Note: the PDK is modified. The flow below ran on IHP SG13G2 with a modified .lib file, in which the cells' delays, pin capacitances and power were randomly rescaled. The results are therefore not those of the original IHP SG13G2. The other PDK files (.lef, .gds, wire RC) are unchanged.

===== src/rtl/spram_stream_loader_if.sv =====
// Control, byte-stream and single-port RAM signals of the stream loader.
// master = the loader itself, slave = host/RAM side.
interface spram_stream_loader_if #(
    parameter int ADDR_W = 15
);
    localparam int CNT_W = ADDR_W + 3;

    // transfer control
    logic              start;
    logic              mode;
    logic [ADDR_W-1:0] base_addr;
    logic [CNT_W-1:0]  byte_count;
    logic              busy;
    logic              done;

    // LOAD byte stream in
    logic [7:0]        s_dat;
    logic              s_vld;
    logic              s_rdy;

    // DUMP byte stream out
    logic [7:0]        m_dat;
    logic              m_vld;
    logic              m_rdy;

    // single-port RAM bus
    logic              mem_sel;
    logic              mem_wr_en;
    logic [3:0]        mem_wr_mask;
    logic [ADDR_W-1:0] mem_addr;
    logic [31:0]       mem_wdat;
    logic [31:0]       mem_rdat;

    modport master (
        input  start, mode, base_addr, byte_count,
        input  s_dat, s_vld, m_rdy, mem_rdat,
        output busy, done, s_rdy, m_dat, m_vld,
        output mem_sel, mem_wr_en, mem_wr_mask, mem_addr, mem_wdat
    );

    modport slave (
        output start, mode, base_addr, byte_count,
        output s_dat, s_vld, m_rdy, mem_rdat,
        input  busy, done, s_rdy, m_dat, m_vld,
        input  mem_sel, mem_wr_en, mem_wr_mask, mem_addr, mem_wdat
    );
endinterface


===== src/rtl/spram_stream_loader.sv =====
// Byte stream <-> 32-bit single-port RAM loader (LOAD packs LE words, DUMP unpacks them).
// Latency: one RAM write per 4 bytes plus 1 cycle; DUMP costs 2 cycles of read per word.
// Backpressure: s_rdy only in collect state; m_vld/m_dat held until m_rdy.
module spram_stream_loader #(
    parameter int ADDR_W = 15
) (
    input  logic                  clk,
    input  logic                  reset_i,
    spram_stream_loader_if.master bus
);
    localparam int CNT_W = ADDR_W + 3;

    typedef enum logic [2:0] {
        IDLE, L_COLLECT, L_WRITE, D_READ, D_CAPTURE, D_EMIT, DONE
    } state_t;

    state_t            state;
    logic [ADDR_W-1:0] addr_q;
    logic [CNT_W-1:0]  cnt_q;
    logic [1:0]        idx_q;
    logic [3:0]        mask_q;
    logic [31:0]       data_q;
    logic [31:0]       rd_q;

    logic              busy_q, done_q, s_rdy_q, m_vld_q;
    logic [7:0]        m_dat_q;
    logic              mem_sel_q, mem_we_q;
    logic [3:0]        mem_mask_q;
    logic [31:0]       mem_wdat_q;

    logic [31:0]       data_nx;
    logic [3:0]        mask_nx;
    logic [1:0]        idx_inc;
    logic              last_byte;

    always_comb begin
        data_nx                      = data_q;
        data_nx[{idx_q, 3'b000} +: 8] = bus.s_dat;
        mask_nx                      = mask_q;
        mask_nx[idx_q]               = 1'b1;
        idx_inc                      = idx_q + 2'd1;
        last_byte                    = (idx_q == 2'd3) || (cnt_q == CNT_W'(1));
    end

    always_ff @(posedge clk) begin
        if (reset_i) begin
            state      <= IDLE;
            addr_q     <= '0;
            cnt_q      <= '0;
            idx_q      <= '0;
            mask_q     <= '0;
            data_q     <= '0;
            rd_q       <= '0;
            busy_q     <= 1'b0;
            done_q     <= 1'b0;
            s_rdy_q    <= 1'b0;
            m_vld_q    <= 1'b0;
            m_dat_q    <= '0;
            mem_sel_q  <= 1'b0;
            mem_we_q   <= 1'b0;
            mem_mask_q <= '0;
            mem_wdat_q <= '0;
        end else begin
            // single-cycle strobes default low every cycle
            done_q     <= 1'b0;
            s_rdy_q    <= 1'b0;
            mem_sel_q  <= 1'b0;
            mem_we_q   <= 1'b0;
            mem_mask_q <= '0;
            mem_wdat_q <= '0;

            case (state)
                IDLE: begin
                    if (bus.start) begin
                        addr_q <= bus.base_addr;
                        cnt_q  <= bus.byte_count;
                        idx_q  <= '0;
                        busy_q <= 1'b1;
                        if (bus.byte_count == '0) begin
                            state  <= DONE;
                            done_q <= 1'b1;
                        end else if (!bus.mode) begin
                            state   <= L_COLLECT;
                            s_rdy_q <= 1'b1;
                        end else begin
                            state     <= D_READ;
                            mem_sel_q <= 1'b1;
                        end
                    end
                end

                L_COLLECT: begin
                    s_rdy_q <= 1'b1;
                    if (bus.s_vld && s_rdy_q) begin
                        data_q <= data_nx;
                        mask_q <= mask_nx;
                        cnt_q  <= cnt_q - CNT_W'(1);
                        idx_q  <= idx_inc;
                        if (last_byte) begin
                            state      <= L_WRITE;
                            s_rdy_q    <= 1'b0;
                            mem_sel_q  <= 1'b1;
                            mem_we_q   <= 1'b1;
                            mem_mask_q <= mask_nx;
                            mem_wdat_q <= data_nx;
                        end
                    end
                end

                L_WRITE: begin
                    addr_q <= addr_q + ADDR_W'(1);
                    mask_q <= '0;
                    data_q <= '0;
                    idx_q  <= '0;
                    if (cnt_q == '0) begin
                        state  <= DONE;
                        done_q <= 1'b1;
                    end else begin
                        state   <= L_COLLECT;
                        s_rdy_q <= 1'b1;
                    end
                end

                D_READ: state <= D_CAPTURE;

                // RAM output is only valid this one cycle, so it must be held locally
                D_CAPTURE: begin
                    rd_q    <= bus.mem_rdat;
                    m_dat_q <= bus.mem_rdat[7:0];
                    m_vld_q <= 1'b1;
                    state   <= D_EMIT;
                end

                D_EMIT: begin
                    if (bus.m_rdy) begin
                        cnt_q <= cnt_q - CNT_W'(1);
                        idx_q <= idx_inc;
                        if (last_byte) begin
                            addr_q  <= addr_q + ADDR_W'(1);
                            idx_q   <= '0;
                            m_vld_q <= 1'b0;
                            m_dat_q <= '0;
                            if (cnt_q == CNT_W'(1)) begin
                                state  <= DONE;
                                done_q <= 1'b1;
                            end else begin
                                state     <= D_READ;
                                mem_sel_q <= 1'b1;
                            end
                        end else begin
                            m_dat_q <= rd_q[{idx_inc, 3'b000} +: 8];
                        end
                    end
                end

                DONE: begin
                    state  <= IDLE;
                    busy_q <= 1'b0;
                end

                default: state <= IDLE;
            endcase
        end
    end

    assign bus.busy        = busy_q;
    assign bus.done        = done_q;
    assign bus.s_rdy       = s_rdy_q;
    assign bus.m_vld       = m_vld_q;
    assign bus.m_dat       = m_dat_q;
    assign bus.mem_sel     = mem_sel_q;
    assign bus.mem_wr_en   = mem_we_q;
    assign bus.mem_wr_mask = mem_mask_q;
    assign bus.mem_addr    = addr_q;
    assign bus.mem_wdat    = mem_wdat_q;
endmodule


===== src/flat_wrapper.sv =====
// flat-port wrapper written by rule: the top's interface ports become plain ports
module spram_stream_loader_flat 
#(
    parameter int ADDR_W = 15
)
  (clk, reset_i, bus_start, bus_mode, bus_base_addr, bus_byte_count, bus_s_dat, bus_s_vld, bus_m_rdy, bus_mem_rdat, bus_busy, bus_done, bus_s_rdy, bus_m_dat, bus_m_vld, bus_mem_sel, bus_mem_wr_en, bus_mem_wr_mask, bus_mem_addr, bus_mem_wdat);
  spram_stream_loader_if #(.ADDR_W(ADDR_W)) bus_i ();
  input  logic clk;
  input  logic reset_i;
  input wire logic [$bits(bus_i.start)-1:0] bus_start;
  input wire logic [$bits(bus_i.mode)-1:0] bus_mode;
  input wire logic [$bits(bus_i.base_addr)-1:0] bus_base_addr;
  input wire logic [$bits(bus_i.byte_count)-1:0] bus_byte_count;
  input wire logic [$bits(bus_i.s_dat)-1:0] bus_s_dat;
  input wire logic [$bits(bus_i.s_vld)-1:0] bus_s_vld;
  input wire logic [$bits(bus_i.m_rdy)-1:0] bus_m_rdy;
  input wire logic [$bits(bus_i.mem_rdat)-1:0] bus_mem_rdat;
  output wire logic [$bits(bus_i.busy)-1:0] bus_busy;
  output wire logic [$bits(bus_i.done)-1:0] bus_done;
  output wire logic [$bits(bus_i.s_rdy)-1:0] bus_s_rdy;
  output wire logic [$bits(bus_i.m_dat)-1:0] bus_m_dat;
  output wire logic [$bits(bus_i.m_vld)-1:0] bus_m_vld;
  output wire logic [$bits(bus_i.mem_sel)-1:0] bus_mem_sel;
  output wire logic [$bits(bus_i.mem_wr_en)-1:0] bus_mem_wr_en;
  output wire logic [$bits(bus_i.mem_wr_mask)-1:0] bus_mem_wr_mask;
  output wire logic [$bits(bus_i.mem_addr)-1:0] bus_mem_addr;
  output wire logic [$bits(bus_i.mem_wdat)-1:0] bus_mem_wdat;
  assign bus_i.start = bus_start;
  assign bus_i.mode = bus_mode;
  assign bus_i.base_addr = bus_base_addr;
  assign bus_i.byte_count = bus_byte_count;
  assign bus_i.s_dat = bus_s_dat;
  assign bus_i.s_vld = bus_s_vld;
  assign bus_i.m_rdy = bus_m_rdy;
  assign bus_i.mem_rdat = bus_mem_rdat;
  assign bus_busy = bus_i.busy;
  assign bus_done = bus_i.done;
  assign bus_s_rdy = bus_i.s_rdy;
  assign bus_m_dat = bus_i.m_dat;
  assign bus_m_vld = bus_i.m_vld;
  assign bus_mem_sel = bus_i.mem_sel;
  assign bus_mem_wr_en = bus_i.mem_wr_en;
  assign bus_mem_wr_mask = bus_i.mem_wr_mask;
  assign bus_mem_addr = bus_i.mem_addr;
  assign bus_mem_wdat = bus_i.mem_wdat;
  spram_stream_loader #(.ADDR_W(ADDR_W)) u_core (.clk(clk), .reset_i(reset_i), .bus(bus_i));
endmodule

===== config.mk =====
export PLATFORM = ihp-sg13g2
export DESIGN_NAME = spram_stream_loader_flat
export DESIGN_NICKNAME = d
export VERILOG_FILES = /design/src/rtl/spram_stream_loader_if.sv /design/src/rtl/spram_stream_loader.sv /design/src/flat_wrapper.sv
export SDC_FILE = /design/constraint.sdc
export NUM_CORES = 1
export LEC_CHECK = 0
export ABC_AREA = 1
export BUFFER_PORTS_ARGS = -buffer_cell sg13g2_buf_2
export CORE_AREA = 18 18 196 199
export DETAILED_ROUTE_END_ITERATION = 7
export DIE_AREA = 0 0 214 217
export HOLD_SLACK_MARGIN = 0.02
export LIB_FILES = /design/modified/sg13g2_stdcell_typ_1p20V_25C.lib
export MAX_ROUTING_LAYER = Metal4
export PLACE_DENSITY = 0.69
export SYNTH_ARGS = -nofsm -noshare
export SYNTH_HDL_FRONTEND = slang
export SYNTH_SLANG_ARGS = --single-unit

===== constraint.sdc =====
create_clock -name clk -period 1.28 [get_ports clk]
set_input_delay 0.064 -clock clk [delete_from_list [all_inputs] [get_ports clk]]
set_output_delay 0.064 -clock clk [all_outputs]
set_load 0.01 [all_outputs]

===== ihp-sg13g2_excerpts/config.mk =====
# Some lines of ihp-sg13g2/config.mk
# The design's config.mk overrides what is set with ?=.
export DONT_USE_CELLS += \
sg13g2_lgcp_1 \
sg13g2_sighold \
sg13g2_slgcp_1 \
sg13g2_dfrbp_2
export MIN_ROUTING_LAYER    ?= Metal2
export MAX_ROUTING_LAYER    ?= Metal5

===== ihp-sg13g2_excerpts/tech.lef =====
# Some lines of ihp-sg13g2/lef/sg13g2_tech.lef
LAYER Metal2
  TYPE ROUTING ;
  DIRECTION VERTICAL ;
  PITCH 0.48 ;
  WIDTH 0.20 ;
END Metal2
LAYER Metal3
  TYPE ROUTING ;
  DIRECTION HORIZONTAL ;
  PITCH 0.42 ;
  WIDTH 0.20 ;
END Metal3
LAYER Metal4
  TYPE ROUTING ;
  DIRECTION VERTICAL ;
  PITCH 0.48 ;
  WIDTH 0.20 ;
END Metal4
LAYER Metal5
  TYPE ROUTING ;
  DIRECTION HORIZONTAL ;
  PITCH 0.42 ;
  WIDTH 0.20 ;
END Metal5
# Some lines of ihp-sg13g2/lef/sg13g2_stdcell.lef
SITE CoreSite
  CLASS CORE ;
  SIZE 0.48 BY 3.78 ;
END CoreSite

===== ihp-sg13g2_excerpts/setRC.tcl =====
# Some lines of ihp-sg13g2/setRC.tcl
# Resistance in kohm and capacitance in pF, per um of wire. Final timing uses extracted values instead.
set_layer_rc -layer Metal2 -resistance 2.53519E-03 -capacitance 1.69121E-04
set_layer_rc -layer Metal3 -resistance 1.54329E-03 -capacitance 1.82832E-04
set_layer_rc -layer Metal4 -resistance 6.31424E-04 -capacitance 1.66454E-04
set_layer_rc -layer Metal5 -resistance 6.84051E-04 -capacitance 8.57431E-05
set_wire_rc -signal -resistance 2.07259E-03 -capacitance 1.73072E-04
set_wire_rc -clock -resistance 2.48603E-03 -capacitance 1.44812E-04

===== ihp-sg13g2_excerpts/modified/cells.lib =====
/* Modified .lib (not the original IHP SG13G2 values) */
/* Excerpt of the modified library that the flow read. Cells: for some kinds of gate, the type with
   the most total area after synthesis of run 1. It also covers part of the worst setup path after
   layout of run 1. Delay tables are given for some arcs of that path, cut to the rows and columns
   near its slews and loads. Of an arc's conditions, only those that set its delay on the path are
   kept. Further tables are examples, with their first few index points only. Other cells,
   attributes and tables are omitted. */
/* /design/modified/sg13g2_stdcell_typ_1p20V_25C.lib (modified) */
library (sg13g2_stdcell_typ_1p20V_25C) {
  delay_model : table_lookup;
  capacitive_load_unit (1,pf);
  leakage_power_unit : "1pW";
  time_unit : "1ns";
  voltage_unit : "1V";
  nom_voltage : 1.2;
  power_lut_template (POWER_7x7ds1) {
    variable_1 : input_transition_time;
    variable_2 : total_output_net_capacitance;
  }
  lu_table_template (TIMING_DELAY_7x7ds1) {
    variable_1 : input_net_transition;
    variable_2 : total_output_net_capacitance;
  }
  power_lut_template (passive_POWER_7x1ds1) {
    variable_1 : input_transition_time;
  }
  cell (sg13g2_a21oi_1) {
    area : 9.072;
    cell_leakage_power : 223.23;
    pin (Y) {
      direction : "output";
      function : "!((A1*A2)+B1)";
      timing () {
        related_pin : "B1";
        timing_sense : negative_unate;
        timing_type : combinational;
        when : "(A1 * !A2)";
        cell_fall (TIMING_DELAY_7x7ds1) {
          index_1 ("0.0186, 0.0966, 0.174");
          index_2 ("0.001, 0.0234, 0.039");
          values ( \
            "0.0273812, 0.0914543, 0.134168", \
            "0.0541797, 0.148243, 0.194687", \
            "0.0684402, 0.190673, 0.245123" \
          );
        }
      }
      internal_power () {
        related_pin : "B1";
        rise_power (POWER_7x7ds1) {
          index_1 ("0.0186, 0.0966");
          index_2 ("0.001, 0.0234, 0.039");
          values ( \
            "0.00330717, 0.00396702, 0.00390615", \
            "0.00321951, 0.00360002, 0.00367084" \
          );
        }
      }
    }
    pin (A1) {
      direction : "input";
      capacitance : 0.00310434;
    }
    pin (A2) {
      direction : "input";
      capacitance : 0.00314097;
    }
    pin (B1) {
      direction : "input";
      capacitance : 0.00296464;
    }
  }
  cell (sg13g2_and2_1) {
    area : 9.072;
    cell_leakage_power : 178.893;
    pin (X) {
      direction : "output";
      function : "(A*B)";
      timing () {
        related_pin : "A";
        timing_sense : positive_unate;
        timing_type : combinational;
        cell_rise (TIMING_DELAY_7x7ds1) {
          index_1 ("0.0186, 0.0966, 0.174");
          index_2 ("0.001, 0.0234");
          values ( \
            "0.078231, 0.159397", \
            "0.116215, 0.198529", \
            "0.141141, 0.22443" \
          );
        }
      }
    }
    pin (A) {
      direction : "input";
      capacitance : 0.00274596;
    }
    pin (B) {
      direction : "input";
      capacitance : 0.00273901;
    }
  }
  cell (sg13g2_buf_1) {
    area : 7.2576;
    cell_leakage_power : 237.182;
    pin (X) {
      direction : "output";
      function : "A";
    }
    pin (A) {
      direction : "input";
      capacitance : 0.00181071;
    }
  }
  cell (sg13g2_buf_8) {
    area : 23.5872;
    pin (X) {
      direction : "output";
      function : "A";
      timing () {
        related_pin : "A";
        timing_sense : positive_unate;
        timing_type : combinational;
        cell_rise (TIMING_DELAY_7x7ds1) {
          index_1 ("0.0186, 0.0966");
          index_2 ("0.001, 0.1872");
          values ( \
            "0.0614574, 0.141582", \
            "0.103046, 0.184465" \
          );
        }
      }
    }
    pin (A) {
      direction : "input";
      capacitance : 0.00685262;
    }
  }
  cell (sg13g2_dfrbpq_1) {
    area : 48.9888;
    cell_leakage_power : 1112.92;
    pin (Q) {
      direction : "output";
      function : "IQ";
    }
    pin (CLK) {
      direction : "input";
      capacitance : 0.00332362;
      internal_power () {
        rise_power (passive_POWER_7x1ds1) {
          index_1 ("0.0186, 0.0966");
          values ( \
            "0.0140294, 0.0135388" \
          );
        }
      }
    }
    pin (D) {
      direction : "input";
      capacitance : 0.00170354;
    }
    pin (RESET_B) {
      direction : "input";
      capacitance : 0.00610399;
    }
    ff (IQ,IQN) {
      clear : "RESET_B'";
      clocked_on : "CLK";
      next_state : "D";
    }
  }
  cell (sg13g2_dfrbpq_2) {
    area : 50.8032;
    pin (Q) {
      direction : "output";
      function : "IQ";
      timing () {
        related_pin : "CLK";
        timing_sense : non_unate;
        timing_type : rising_edge;
        cell_fall (TIMING_DELAY_7x7ds1) {
          index_1 ("0.0186, 0.0966, 0.174");
          index_2 ("0.001, 0.0468");
          values ( \
            "0.188479, 0.258961", \
            "0.230941, 0.301342", \
            "0.259547, 0.329942" \
          );
        }
      }
    }
    pin (CLK) {
      direction : "input";
      capacitance : 0.00333487;
    }
    pin (D) {
      direction : "input";
      capacitance : 0.00170794;
    }
    pin (RESET_B) {
      direction : "input";
      capacitance : 0.00615686;
    }
    ff (IQ,IQN) {
      clear : "RESET_B'";
      clocked_on : "CLK";
      next_state : "D";
    }
  }
  cell (sg13g2_inv_1) {
    area : 5.4432;
    cell_leakage_power : 88.8345;
    pin (Y) {
      direction : "output";
      function : "!(A)";
    }
    pin (A) {
      direction : "input";
      capacitance : 0.0031542;
    }
  }
  cell (sg13g2_inv_2) {
    area : 7.2576;
    pin (Y) {
      direction : "output";
      function : "!(A)";
      timing () {
        related_pin : "A";
        timing_sense : negative_unate;
        timing_type : combinational;
        cell_rise (TIMING_DELAY_7x7ds1) {
          index_1 ("0.0186, 0.0966, 0.174");
          index_2 ("0.001, 0.0468");
          values ( \
            "0.0153783, 0.0724998", \
            "0.0289506, 0.108976", \
            "0.0355408, 0.13769" \
          );
        }
      }
    }
    pin (A) {
      direction : "input";
      capacitance : 0.00624237;
    }
  }
  cell (sg13g2_nand2_1) {
    area : 7.2576;
    cell_leakage_power : 112.931;
    pin (Y) {
      direction : "output";
      function : "!(A*B)";
    }
    pin (A) {
      direction : "input";
      capacitance : 0.00279935;
    }
    pin (B) {
      direction : "input";
      capacitance : 0.00288878;
    }
  }
  cell (sg13g2_nand4_1) {
    area : 10.8864;
    pin (Y) {
      direction : "output";
      function : "!(A*B*C*D)";
      timing () {
        related_pin : "A";
        timing_sense : negative_unate;
        timing_type : combinational;
        cell_fall (TIMING_DELAY_7x7ds1) {
          index_1 ("0.0186, 0.0966");
          index_2 ("0.001, 0.0234");
          values ( \
            "0.0822848, 0.340142", \
            "0.119929, 0.388081" \
          );
        }
      }
    }
    pin (A) {
      direction : "input";
      capacitance : 0.0027849;
    }
    pin (B) {
      direction : "input";
      capacitance : 0.00292003;
    }
    pin (C) {
      direction : "input";
      capacitance : 0.0029382;
    }
    pin (D) {
      direction : "input";
      capacitance : 0.00290936;
    }
  }
  cell (sg13g2_nor2_1) {
    area : 7.2576;
    cell_leakage_power : 150.092;
    pin (Y) {
      direction : "output";
      function : "!(A+B)";
      internal_power () {
        related_pin : "B";
        rise_power (POWER_7x7ds1) {
          index_1 ("0.0186, 0.0966");
          index_2 ("0.001, 0.0234, 0.039");
          values ( \
            "0.0025335, 0.00300736, 0.0030102", \
            "0.00243888, 0.00272008, 0.00276036" \
          );
        }
      }
    }
    pin (A) {
      direction : "input";
      capacitance : 0.00270621;
    }
    pin (B) {
      direction : "input";
      capacitance : 0.00259796;
    }
  }
  cell (sg13g2_nor3_2) {
    area : 16.3296;
    pin (Y) {
      direction : "output";
      function : "!(A+B+C)";
      timing () {
        related_pin : "A";
        timing_sense : negative_unate;
        timing_type : combinational;
        cell_rise (TIMING_DELAY_7x7ds1) {
          index_1 ("0.0186, 0.0966, 0.174, 0.3294");
          index_2 ("0.001, 0.0468, 0.078");
          values ( \
            "0.0663294, 0.260787, 0.391238", \
            "0.0901459, 0.286777, 0.4177", \
            "0.104286, 0.307428, 0.438388", \
            "0.122106, 0.344663, 0.477756" \
          );
        }
      }
    }
    pin (A) {
      direction : "input";
      capacitance : 0.00512612;
    }
    pin (B) {
      direction : "input";
      capacitance : 0.0051191;
    }
    pin (C) {
      direction : "input";
      capacitance : 0.00495895;
    }
  }
  cell (sg13g2_o21ai_1) {
    area : 9.072;
    cell_leakage_power : 191.226;
    pin (Y) {
      direction : "output";
      function : "!((A1+A2)*B1)";
      timing () {
        related_pin : "A1";
        timing_sense : negative_unate;
        timing_type : combinational;
        cell_rise (TIMING_DELAY_7x7ds1) {
          index_1 ("0.0186, 0.0966, 0.174");
          index_2 ("0.001, 0.0234, 0.039");
          values ( \
            "0.0815466, 0.272825, 0.4038", \
            "0.116325, 0.312359, 0.44368", \
            "0.138938, 0.346193, 0.477995" \
          );
        }
      }
    }
    pin (A1) {
      direction : "input";
      capacitance : 0.00333783;
    }
    pin (A2) {
      direction : "input";
      capacitance : 0.00330719;
    }
    pin (B1) {
      direction : "input";
      capacitance : 0.00317753;
    }
  }
  cell (sg13g2_or4_1) {
    area : 14.5152;
    cell_leakage_power : 142.725;
    pin (X) {
      direction : "output";
      function : "(A+B+C+D)";
      timing () {
        related_pin : "A";
        timing_sense : positive_unate;
        timing_type : combinational;
        cell_rise (TIMING_DELAY_7x7ds1) {
          index_1 ("0.0186, 0.0966");
          index_2 ("0.001, 0.0234");
          values ( \
            "0.070252, 0.142679", \
            "0.115055, 0.187323" \
          );
        }
      }
    }
    pin (A) {
      direction : "input";
      capacitance : 0.0031313;
    }
    pin (B) {
      direction : "input";
      capacitance : 0.00302155;
    }
    pin (C) {
      direction : "input";
      capacitance : 0.00298191;
    }
    pin (D) {
      direction : "input";
      capacitance : 0.00288257;
    }
  }
  cell (sg13g2_tiehi) {
    area : 7.2576;
    cell_leakage_power : 126.003;
    pin (L_HI) {
      direction : "output";
      function : "1";
    }
  }
  cell (sg13g2_xnor2_1) {
    area : 14.5152;
    cell_leakage_power : 206.453;
    pin (Y) {
      direction : "output";
      function : "!(A^B)";
      timing () {
        related_pin : "A";
        timing_sense : non_unate;
        timing_type : combinational;
        cell_rise (TIMING_DELAY_7x7ds1) {
          index_1 ("0.0186, 0.0966, 0.174");
          index_2 ("0.001, 0.0234");
          values ( \
            "0.0473246, 0.162181", \
            "0.0712859, 0.190167", \
            "0.0861711, 0.214339" \
          );
        }
      }
    }
    pin (A) {
      direction : "input";
      capacitance : 0.00455365;
    }
    pin (B) {
      direction : "input";
      capacitance : 0.00412153;
    }
  }
}

Results with the modified .lib:
# Word level (Yosys, flattened, before mapping)
# Cells that the tools add are included.
# word_totals
ff_bits	156
out_inout_bits	65
wordCells	125
input_bits	79
# op_classes
add_sub_neg	4
order_cmp	2
mux	61
n_bitwise	4
shifts	3
eq_ne	13
n_reduce_logical	22
# ops
op	count
32-bit case mux with 2 select lines	1
18-bit two-way mux	3
18-bit case mux with 3 select lines	1
15-bit two-way mux	3
15-bit case mux with 3 select lines	1
18-bit logical NOT	2
32-bit bitwise mux	1
32-bit two-way mux	1
8-bit by 7-bit variable shift with 32-bit output (first input constant)	1
32-bit by 6-bit indexed part select with 8-bit output	1
8-bit by 7-bit indexed part select with 32-bit output	1
1-bit two-way mux	24
3-bit two-way mux	8
18-bit by 1-bit equality test with 1-bit output (second input constant)	1
3-bit case mux with 6 select lines	1
18-bit by 1-bit subtractor with 18-bit output (second input constant)	1
8-bit two-way mux	2
8-bit case mux with 2 select lines	1
15-bit by 1-bit adder with 15-bit output (second input constant)	1
4-bit AND reduction	3
2-bit two-way mux	5
3-bit equality test (second input constant)	3
1-bit case mux with 3 select lines	3
2-bit case mux with 4 select lines	1
26 further kinds	39

# Longest topological paths before layout
# Gate-level depths: netlist of run 1.
# logic_depth
depth_word	7
ltp_mapped	16
ltp_nobuf	16

# Least setup slack after synthesis of run 1
# OpenSTA, ideal clock, no wires.
# synth_timing
path_type	register to register
from	reg u_core.cnt_q[1]
to	reg u_core.addr_q[8], in the netlist u_core.bus.mem_addr[8]
required_ns	1.138
slack_ns	-0.104
t_arrival_ns	1.242
stages_incl_launch_ff	13
setup_ns	0.142
period_less_slack_ns	1.384
path_buffers	1
path_cell_list	dfrbpq_1 nor4_2 nand4_1 nor3_2 nor2_2 inv_2 nor2_2 nor3_2 inv_2 buf_8 a21oi_1 nor2_1 nor3_2
# synth_between
elab_chain_cells	4
# synth_lines
item	line_no	rtl
start, declared	spram_stream_loader.sv:19	logic [CNT_W-1:0] cnt_q;
start signal, assigned	spram_stream_loader.sv:76	cnt_q <= bus.byte_count;
start signal, assigned	spram_stream_loader.sv:97	cnt_q <= cnt_q - CNT_W'(1);
start signal, assigned	spram_stream_loader.sv:136	cnt_q <= cnt_q - CNT_W'(1);
18-bit by 1-bit equality test with 1-bit output	spram_stream_loader.sv:42	last_byte = (idx_q == 2'd3) || (cnt_q == CNT_W'(1));
1-bit logical OR	spram_stream_loader.sv:42	
2-bit by 1-bit inequality test with 1-bit output (no line)	n/a	
4-bit AND reduction (no line)	n/a	
end signal, assigned	spram_stream_loader.sv:75	addr_q <= bus.base_addr;
end signal, assigned	spram_stream_loader.sv:111	addr_q <= addr_q + ADDR_W'(1);
end signal, assigned	spram_stream_loader.sv:139	addr_q <= addr_q + ADDR_W'(1);
end, declared	spram_stream_loader.sv:18	logic [ADDR_W-1:0] addr_q;
# Every way passes these cells.
# A chain may end at the register's enable or synchronous reset.

# Worst setup path in the final report of run 1
# layout_timing
from	reg u_core.cnt_q[1]
to	reg u_core.addr_q[4], in the netlist u_core.bus.mem_addr[4]
# The elaborated chain is that of the path after synthesis.

# Cells and area after synthesis of run 1, for the excerpt's cell types
# synth_cell_usage
cell	count	area_um2
dfrbpq_1	151	7397.3
nor2_1	243	1763.6
a21oi_1	113	1025.1
inv_1	141	767.5
buf_1	34	246.8
nor3_2	8	130.6
nand2_1	8	58.1
o21ai_1	5	45.4
xnor2_1	3	43.5
nand4_1	3	32.7
inv_2	4	29.0
or4_1	2	29.0
buf_8	1	23.6
and2_1	1	9.1
tiehi	1	7.3
types not in the excerpt (12)	236	2378.6
all cells	954	13987.1

# Slew, load and delay along the final worst setup path of run 1
# With extracted wires. A load is pins plus wire; the timer also models wire resistance, so a delay can differ from the table's value at that load.
# layout_path_start
path_type	register to register
launch_clock_arrival_ns	0.3771
# layout_path_arcs
cell	arc	edge_in_out	wire_delay_in_ns	input_transition_ns	output_load_pF	cell_delay_ns	out_arrival_ns
dfrbpq_2	CLK -> Q	rise -> fall	0.0000	0.0313	0.0112	0.2110	0.5882
buf_1	A -> X	fall -> fall	0.0000	0.0346	0.0066	0.0807	0.6689
nor4_2	A -> Y	fall -> rise	0.0001	0.0332	0.0036	0.1251	0.7940
nand4_1	A -> Y	rise -> fall	0.0000	0.0900	0.0078	0.1976	0.9916
nor3_2	A -> Y	fall -> rise	0.0001	0.1793	0.0109	0.1488	1.1405
nor2_2	B -> Y	rise -> fall	0.0002	0.1116	0.0097	0.0576	1.1982
inv_2	A -> Y	fall -> rise	0.0001	0.0381	0.0149	0.0377	1.2360
nor2_2	B -> Y	rise -> fall	0.0003	0.0339	0.0110	0.0357	1.2720
nor3_2	A -> Y	fall -> rise	0.0000	0.0343	0.0114	0.1154	1.3875
buf_1	A -> X	rise -> rise	0.0001	0.1006	0.0085	0.1168	1.5044
buf_8	A -> X	rise -> rise	0.0001	0.0500	0.0316	0.0913	1.5958
buf_1	A -> X	rise -> rise	0.0006	0.0326	0.0079	0.0834	1.6797
a21oi_2	A1 -> Y	rise -> fall	0.0001	0.0452	0.0058	0.0692	1.7490
inv_1	A -> Y	fall -> rise	0.0001	0.0587	0.0037	0.0340	1.7832
a21oi_1	B1 -> Y	rise -> fall	0.0000	0.0262	0.0026	0.0347	1.8179
# layout_path_end
t_arrival_ns	1.8179
required_ns	1.5186
slack_ns	-0.2993

Results with the modified .lib:
==> impl_metrics.py, run 1 <==
metrics = {
    "status": {
        "status": "complete, but fails checks",
        "failed_checks": "max-fanout violations, negative setup slack",
    },
    "floorplan": {
        "dieArea_um2": 46440,
        "placementRows": 47,
        "die_w_um": 214,
        "die_height_um": 217,
        "num_io_pins": 144,
        "tap_cells": 0,
        "start_util_pct": 44.34,
        "core-area_um2": 31550,
    },
    "worst_setup_path": {
        "crit_fanout": 7,
        "path_common_cell": "buf_1",
        "cp_cell_sequence": "buf_1, nor4_2, nand4_1, nor3_2, nor2_2, inv_2, nor2_2, nor3_2, buf_1, buf_8, buf_1, a21oi_2, inv_1, a21oi_1",
        "required_ps": 1520,
        "regToRegSetupSlack_ps": -300,
        "critPathArrivalTime_ps": 1820,
        "slowest_stage": "dfrbpq_2",
        "crit_type": "flip-flop to flip-flop",
        "cp-start-kind": "flip-flop",
        "end_kind": "flip-flop",
        "critical-path-max-stage-delay_ps": 210,
    },
    "clocking": {
        "clk_latency_ps": 380,
        "clkTransAtPathRegs_ps": 30,
        "root_buffer": "buf_8",
        "clk_path_buf_depth": 3,
        "cts_made_buffers": 49,
        "htreeDepth": 5,
        "cts_tree": "built",
        "numClockSinks": 151,
    },
    "finish": {
        "seq_area_um2": 7412,
        "areaGrowthSynthToFinish_pct": 54.80,
        "multi_input_area_um2": 5986,
        "instances_no_fill": 1573,
        "drive_gt1_share_pct": 27.59,
        "antenna_cells": 0,
        "final_common_cell": "buf_1",
        "fill_cells": 1519,
        "layout.nets": 1643,
        "final_cell_mix": "buf_1, nor2_1, buf_2",
    },
    "run": {
        "drv_cap": 0,
    },
    "timing": {
        "slew_headroom_pct": 89.45,
        "final-setup-viol-count": 91,
        "fin_crit_ps": 1579,
        "hold_viol": 0,
        "fin_crit_sh_pct": 123.4,
        "skew_ps": 6.527,
        "drv_fanout": 1,
        "slew_viol_final": 0,
        "rsz0062_at_grt": "true",
        "worst_slack_ps": -299.3,
        "max_freq_mhz": 633.2,
        "worstMarginPinSlew_ps": 264.4,
    },
    "placement": {
        "hpwl_um": 24010,
        "dp_cells": 1414,
        "port_buffers": 143,
        "place.gp.congestion": 0.6877,
    },
    "routing": {
        "first_iter_violations": 376,
        "wire_per_inst_um": 21.26,
        "metal4_length_um": 1395,
        "postRouteWirelength_um": 33440,
        "vias_per_cell": 5.113,
        "first_pass_iters": 5,
        "dr_total_vias": 8043,
        "drc": 0,
        "wl_metal3_um": 13650,
        "ant_nets": 0,
        "wirelength_metal2_um": 18390,
    },
    "grt": {
        "grt_max_degree": 17,
        "grt_pass1_wl_um": 51550,
        "grt_pass1_vias": 8120,
        "gr-usage-all-layers_pct": 12.84,
        "grt-ovfl-total": 0,
        "antenna_found_initial": 0,
    },
    "logic_synthesis": {
        "ys_seq_elements": 151,
        "synth_warnings": 1,
        "synthFlopType": "dfrbpq_1",
        "ys_seq_area_share_pct": 52.89,
        "synth_area_um2": 13990,
        "syn_avg_cell_area_um2": 14.66,
        "ys_types": 27,
        "syn_inst": 954,
    },
    "power": {
        "p_total_mw": 26.45,
        "p_leak_nw": 1649,
        "seqPwrFrac_pct": 37.6,
        "peakVddDrop_mv": 22.38,
        "clockPowerShare_pct": 32.0,
        "pwr-share-comb_pct": 30.4,
        "pwr_density_cell_nw_per_um2": 1221,
        "p_sw_share_pct": 20.48,
        "p_sw_mw": 5.415,
        "internal_power_mw": 21.03,
    },
    "min_path": {
        "hold_path.class": "input pin to flip-flop",
    },
}
## final timing paths
path | from | endpoint | cells past startpoint
worst max-delay path | u_core.cnt_q[1] | u_core.bus.mem_addr[4] | 14
worst min-delay path | bus_byte_count[13] | u_core.cnt_q[13] | 5
worst max register to register | u_core.cnt_q[1] | u_core.bus.mem_addr[4] | 14
worst min register to register | u_core.rd_q[9] | u_core.rd_q[9] | 2
## repair_timing
item | 4_1_cts | 5_1_grt
setup buffers | 23 | 23
hold endpoints to repair | 75 | 1
pin swaps | 13 | 32
gates resized for setup | 95 | 115
endpoints found under the setup margin | 116 | 142
hold buffers | 62 | 1
## worst max-delay path, delay by kind of cell, from the launching register on
kind	cells	cell delay (ps)
AND/OR/NAND/NOR	6	700
buffers and inverters	6	440
flip-flops	1	210
AO/OA/AOI/OAI	2	100
## registers in the layout (all words and copies together) (netlist names)
signal and cells:
u_core.bus.mem_sel 1, u_core.idx_q 2, u_core.data_q 32, u_core.bus.mem_addr 15, u_core.cnt_q 18, u_core.bus.done 1, u_core.state 3, u_core.bus.mem_wr_mask 4
u_core.bus.mem_wr_en 1, u_core.bus.m_dat 8, u_core.mask_q 4, u_core.bus.s_rdy 1, u_core.bus.busy 1, u_core.rd_q 27, u_core.bus.m_vld 1, u_core.bus.mem_wdat 32
## layout make-up
cell class | instances | share of cell area, %
clock buffer | 51 | 7.013
timing repair buffer | 459 | 22.00
multi-input combinational | 607 | 27.64
tie | 151 | 5.061
clock inverter | 9 | 0.2262
sequential | 151 | 34.23
inverter | 145 | 3.829
## layer usage
metal   up-vias  share of wire [%]  global-route usage, %
Metal5        -                  0                      -
Metal4        0                4.2                 0.3911
Metal3      235                 41                  14.10
Metal2     3510                 55                  23.72
Metal1     4298                  -                      -
## stage by stage
| stage | setup slack [ps] | setup TNS, ps | cell area [µm²] | hold slack [ps] | util [%] |
|---|---|---|---|---|---|
| floorplan | -92.65 | -845.6 | 15120 | 179.7 | - |
| finish | -299.3 | -15050 | 21650 | 36.41 | 68.63 |
| CTS | -191.1 | -10430 | 20970 | 20.26 | 66.46 |
| global placement | -238.7 | -10600 | 17640 | 252.1 | 55.91 |
| global route | -397.0 | -25110 | 21650 | 29.34 | 68.63 |
| detailed placement | -231.5 | -14300 | 17640 | 253.5 | 55.91 |
## cell families after synthesis
| kind of cell | Yosys count | synth area share [%] |
|---|---|---|
| and+or+nand+nor | 427 | 25.61 |
| buffers and inverters | 195 | 8.678 |
| AOI/OAI and AO/OA | 177 | 12.47 |
| DFF | 151 | 52.89 |
| xor gates and xnor gates | 3 | 0.3113 |
| other | 1 | 0.05189 |
## synth_stat cells, types with 8 or more instances
cell      number  share of area [%]
nor2_1       243                 13
dfrbpq_1     151                 53
inv_1        141                5.5
a21oi_1      113                7.3
nor3_1        71                4.6
nor2b_1       64                4.2
a22oi_1       50                3.9
buf_1         34                1.8
buf_2         13               0.84
nor2_2        10               0.78
a221oi_1       8               0.83
nand2_1        8               0.42
nor3_2         8               0.93
nor4_1         8               0.62
## power by group through the flow
stage	logic, mW	clock network, mW	registers, mW
floorplan	3.43	0	10.0
global placement	5.74	0	9.99
detailed placement	5.82	0	10.0
CTS	6.59	8.52	9.93
global route	8.69	8.77	10.0
finish	8.04	8.46	9.95
Power figures use the tool's default switching activity.
==> inputs of run 2 (changes only) <==
PLACE_DENSITY = 0.67   (was 0.69)
clock period = 2 ns   (was 1.28 ns; I/O delays follow)
Results with the modified .lib:
==> run 2 against run 1 <==
  * The flow finishes with violations (max-fanout violations)
  * Global-route usage decreased by 1.1 points
  * Count of clock-buffer cells in the layout down 2
  * Register-to-register slack gained 570 ps
  * Sequential share of layout area is 4.9 points higher
  * Non-clock buffer count fell by 191
  * Worst hold slack lost 1.0 ps
  * Sequential cell count stayed put
  * Routed wire length decreased by 12%
  * First-iteration DRC count shrank 0.53%
  * Die area is the same
  * Critical endpoint is now u_core.data_q[20]
  * Largest cell class unchanged
==> impl_metrics.py, run 2 (synthesis gave the netlist of run 1 again) <==
metrics = {
    "status": {
        "status": "complete, but fails checks",
        "failed_checks": "max-fanout violations",
    },
    "floorplan": {
        "die_w_um": 214,
        "dieArea_um2": 46440,
        "tap_cells": 0,
        "core-area_um2": 31550,
        "start_util_pct": 44.34,
        "num_io_pins": 144,
        "placementRows": 47,
        "die_height_um": 217,
    },
    "placement": {
        "place_area_um2": 16480,
        "place.gp.congestion": 0.6819,
        "place_ws_ps": 296.1,
        "hpwl_um": 22490,
        "port_buffers": 143,
    },
    "finish": {
        "antenna_cells": 0,
        "drive_gt1_share_pct": 16.30,
        "areaGrowthSynthToFinish_pct": 35.20,
        "final_common_cell": "nor2_1",
        "seq_area_um2": 7397,
        "fill_cells": 1709,
        "final_cell_mix": "nor2_1, dfrbpq_1, tiehi",
        "multi_input_area_um2": 5371,
        "final_area_um2": 18910,
        "layout.nets": 1452,
    },
    "clocking": {
        "clkTransAtPathRegs_ps": 30,
        "cts_made_buffers": 49,
        "cts_setup_buffers": 0,
        "root_buffer": "buf_8",
        "clk_latency_ps": 380,
        "numClockSinks": 151,
        "clk_path_buf_depth": 3,
        "htreeDepth": 5,
        "cts_tree": "built",
    },
    "run": {
        "drv_cap": 0,
    },
    "timing": {
        "tns_ps": 0,
        "slew_headroom_pct": 84.33,
        "skew_ps": 3.995,
        "drv_fanout": 1,
        "worst_slack_ps": 268.8,
        "max_freq_mhz": 577.6,
        "hold_viol": 0,
        "fin_crit_sh_pct": 86.56,
        "rsz0062_at_grt": "false",
        "fin_crit_ps": 1731,
        "worstMarginPinSlew_ps": 393.0,
        "slew_viol_final": 0,
        "final-setup-viol-count": 0,
    },
    "routing": {
        "first_pass_iters": 4,
        "wire_per_inst_um": 21.25,
        "vias_per_cell": 5.222,
        "first_iter_violations": 374,
        "drc": 0,
        "ant_nets": 0,
        "dr_total_vias": 7207,
        "postRouteWirelength_um": 29320,
    },
    "min_path": {
        "hold_path.class": "input pin to flip-flop",
        "whs_endpoint": "u_core.cnt_q[3]",
        "min_from": "bus_byte_count[3]",
        "hold_depth": 5,
    },
    "grt": {
        "antenna_found_initial": 0,
        "grt_pass1_wl_um": 46880,
        "grt_pass1_vias": 7544,
        "gr-usage-all-layers_pct": 11.76,
        "grt_max_degree": 17,
        "grt-ovfl-total": 0,
    },
    "worst_setup_path": {
        "required_ps": 2240,
        "r2r-end": "u_core.data_q[20]",
        "crit_fanout": 8,
        "critical-path-max-stage-delay_ps": 230,
        "r2r-start": "u_core.state[0]",
        "regToRegSetupSlack_ps": 270,
        "end_kind": "flip-flop",
        "crit_type": "flip-flop to flip-flop",
        "cp_cell_sequence": "inv_1, nor2_2, inv_2, nor2_1, nand2_2, inv_1, buf_1, buf_1, a22oi_1, nor2_1",
        "cp-start-kind": "flip-flop",
        "slowest_stage": "dfrbpq_1",
        "critPathArrivalTime_ps": 1970,
        "rr_worst_depth": 10,
    },
    "power": {
        "p_leak_nw": 1917,
        "pwr_density_cell_nw_per_um2": 786.3,
        "peakVddDrop_mv": 14.73,
    },
}
==> run 2: cell count changes in the layout (fill, tap and decap cells not counted), sizes merged <==
cell and delta:
dlygate4sd3 -9, buf -184
==> run 2: worst max path at each step <==
| stage | from | endpoint | cells past startpoint |
|---|---|---|---|
| finish | u_core.state[0] | u_core.data_q[20] | 10 |
| global route | u_core.state[0] | u_core.cnt_q[4] | 14 |
| CTS | u_core.cnt_q[13] | u_core.bus.mem_addr[12] | 13 |
| detailed placement | u_core.state[0] | u_core.data_q[20] | 10 |
| global placement | u_core.cnt_q[0] | u_core.bus.mem_addr[12] | 14 |
| floorplan | u_core.cnt_q[1] | u_core.bus.mem_addr[8] | 12 |
==> run 2: layout make-up <==
type	instances	share of cell area, %
clock buffer	49	7.953
clock inverter	9	0.2590
inverter	145	4.211
multi-input combinational	607	28.40
sequential	151	39.11
tie	151	5.794
timing repair buffer	268	14.27
==> run 2: power breakdown <==
| part | switching [mW] | internal [mW] | total, mW |
|---|---|---|---|
| logic | 1.64 | 1.47 | 3.11 |
| registers | 0.228 | 6.16 | 6.39 |
| clock network | 1.04 | 4.33 | 5.37 |
| total | 2.90 | 12.0 | 14.9 |
==> run 2: layer usage <==
layer / wire [µm] / GRT usage (%)
Metal3: 13060 / 13.50
Metal4: 777 / 0.08381
Metal2: 15480 / 21.27
Metal5: 0 / -
==> run 2: what timing repair did <==
item / CTS / global route
endpoints found under the setup margin: 0 / 0
endpoints found under the hold margin: 68 / 0
hold buffers: 54 / 0
resized for setup: 0 / 0
==> run 2: worst max-delay path, delay by kind of cell (launching register included) <==
family	cells	cell delay [ps]
AND/OR/NAND/NOR	4	500
AO/OA/AOI/OAI	1	140
buffers and inverters	5	710
flip-flops	1	230
==> run 2: stage by stage <==
step	total power, mW	std cells	util (%)	hold WS (ps)
3_3_place_gp	9.378	1268	52.23	291.4
6_report	14.87	1380	59.94	35.37
4_1_cts	14.91	1380	59.94	20.75
3_5_place_dp	9.420	1268	52.23	287.8
2_1_floorplan	8.588	1104	-	215.7
5_1_grt	15.47	1380	59.94	23.03
==> inputs of run 3 (changes only) <==
MAX_ROUTING_LAYER = unset   (was Metal4)
clock period = 1.95 ns   (was 2 ns; I/O delays follow)
Results with the modified .lib:
==> run 3 against run 2 <==
  * The run still ends with max-fanout violations unresolved
  * Sequential power rose by 3%
  * Non-clock buffer count did not move
  * Die area unchanged
  * Largest cell class unchanged
  * Largest power group unchanged
==> impl_metrics.py, run 3 (synthesis gave the netlist of run 1 again) <==
metrics = {
    "power": {
        "pwr-share-comb_pct": 21.0,
        "internal_power_mw": 12.26,
        "seqPwrFrac_pct": 43.0,
        "clockPowerShare_pct": 36.0,
        "pwr_density_cell_nw_per_um2": 806.7,
        "p_leak_nw": 1908,
        "p_sw_share_pct": 19.51,
        "peakVddDrop_mv": 16.06,
        "p_sw_mw": 2.972,
    },
    "finish": {
        "areaGrowthSynthToFinish_pct": 35.02,
        "final_common_cell": "nor2_1",
        "final_cell_mix": "nor2_1, dfrbpq_1, tiehi",
        "layout.nets": 1452,
        "seq_area_um2": 7397,
        "instances_no_fill": 1380,
        "fill_cells": 1737,
        "multi_input_area_um2": 5371,
        "antenna_cells": 0,
        "drive_gt1_share_pct": 16.38,
    },
    "status": {
        "status": "complete, but fails checks",
        "failed_checks": "max-fanout violations",
    },
    "routing": {
        "ant_nets": 0,
        "first_pass_iters": 5,
        "wire_per_inst_um": 21.35,
        "dr_total_vias": 7202,
        "wirelength_metal2_um": 16050,
        "first_iter_violations": 391,
        "vias_per_cell": 5.219,
        "postRouteWirelength_um": 29460,
        "drc": 0,
        "metal4_length_um": 702,
        "wl_metal3_um": 12680,
    },
    "min_path": {
        "hold_path.class": "input pin to flip-flop",
        "min_from": "bus_byte_count[8]",
    },
    "clocking": {
        "cts_tree": "built",
        "clk_latency_ps": 380,
        "numClockSinks": 151,
        "htreeDepth": 5,
        "cts_made_buffers": 49,
        "ctsResizeCount": 0,
        "root_buffer": "buf_8",
        "clk_path_buf_depth": 3,
        "clkTransAtPathRegs_ps": 30,
    },
    "timing": {
        "slew_viol_final": 0,
        "slew_headroom_pct": 84.17,
        "fin_crit_ps": 1701,
        "fin_crit_sh_pct": 87.22,
        "drv_fanout": 1,
        "rsz0062_at_grt": "false",
        "worstMarginPinSlew_ps": 396.8,
        "hold_viol": 0,
        "final-setup-viol-count": 0,
        "max_freq_mhz": 588.0,
        "tns_ps": 0,
        "skew_ps": 6.854,
    },
    "worst_setup_path": {
        "r2r-start": "u_core.cnt_q[13]",
        "cp-startpoint": "u_core.cnt_q[13]",
        "required_ps": 2190,
        "r2r-end": "u_core.bus.mem_addr[12]",
        "regToRegSetupSlack_ps": 250,
        "end_kind": "flip-flop",
        "rr_worst_depth": 13,
        "crit_fanout": 8,
        "critPathArrivalTime_ps": 1940,
        "crit_type": "flip-flop to flip-flop",
        "cp-start-kind": "flip-flop",
        "crit_path_end": "u_core.bus.mem_addr[12]",
    },
    "grt": {
        "grt_pass1_wl_um": 46630,
        "grt-ovfl-total": 0,
        "gr-usage-all-layers_pct": 8.431,
        "grt_max_degree": 17,
        "antenna_found_initial": 0,
        "grt_pass1_vias": 7444,
    },
    "floorplan": {
        "tap_cells": 0,
        "num_io_pins": 144,
        "die_w_um": 214,
        "start_util_pct": 44.34,
        "placementRows": 47,
        "dieArea_um2": 46440,
        "die_height_um": 217,
        "core-area_um2": 31550,
    },
    "run": {
        "drv_cap": 0,
    },
    "placement": {
        "hpwl_um": 22880,
        "dp_cells": 1271,
        "place.gp.congestion": 0.5451,
        "port_buffers": 143,
    },
}
[run 3: worst min path at each step]
stage	cells past startpoint	end
finish	5	u_core.cnt_q[8]
global route	4	u_core.bus.m_dat[0]
CTS	4	u_core.bus.m_dat[1]
detailed placement	3	u_core.rd_q[10]
global placement	3	u_core.rd_q[27]
floorplan	2	u_core.rd_q[10]
[run 3: final cells by class]
| class | instances | share of cell area (%) |
|---|---|---|
| Sequential cell | 151 | 39.16 |
| Multi-Input combinational cell | 607 | 28.43 |
| Timing Repair Buffer | 268 | 14.16 |
| Clock buffer | 49 | 7.964 |
| Tie cell | 151 | 5.802 |
| Inverter | 145 | 4.217 |
| Clock inverter | 9 | 0.2594 |
[run 3: layer usage]
| layer | part of all wire, % | vias to the layer above | GRT usage (%) |
|---|---|---|---|
| Metal4 | 2.4 | 2 | 0.1955 |
| Metal1 | - | 3905 | - |
| Metal2 | 54 | 3184 | 21.29 |
| Metal5 | 0.11 | - | 0 |
| Metal3 | 43 | 111 | 13.04 |
[run 3: critical path: stages, from the launching register on]
cell	delay [ps]
dfrbpq_1	250
nor3_2	110
nand4_1	210
nor3_2	180
nor2_2	70
inv_2	50
nor2_2	70
nor3_2	100
inv_2	80
buf_2	140
nor2_1	110
nor2_1	60
nor2_1	50
nor2b_1	90
[run 3: metrics by stage]
step	hold WS [ps]	setup slack (ps)	total power, mW	cell area [µm²]	utilization (%)
2_1_floorplan	213.2	566.4	8.809	15080	-
3_3_place_gp	288.0	352.4	9.628	16500	52.30
3_5_place_dp	288.6	293.6	9.676	16500	52.30
4_1_cts	20.18	264.9	15.28	18870	59.81
5_1_grt	25.71	55.72	15.85	18890	59.86
6_report	33.55	249.2	15.24	18890	59.86
[run 3: timing repair]
item	in CTS	in global routing
hold buffers	50	1
setup buffers	0	0
hold endpoints to repair	60	1
[run 3: power groups by stage]
stage / clock (mW) / sequential, mW / combinational [mW]
final: 5.49 / 6.55 / 3.19
after floorplan: 0 / 6.58 / 2.23
after global placement: 0 / 6.59 / 3.04
after CTS: 5.54 / 6.56 / 3.19
after detailed placement: 0 / 6.61 / 3.07
after global routing: 5.68 / 6.60 / 3.57
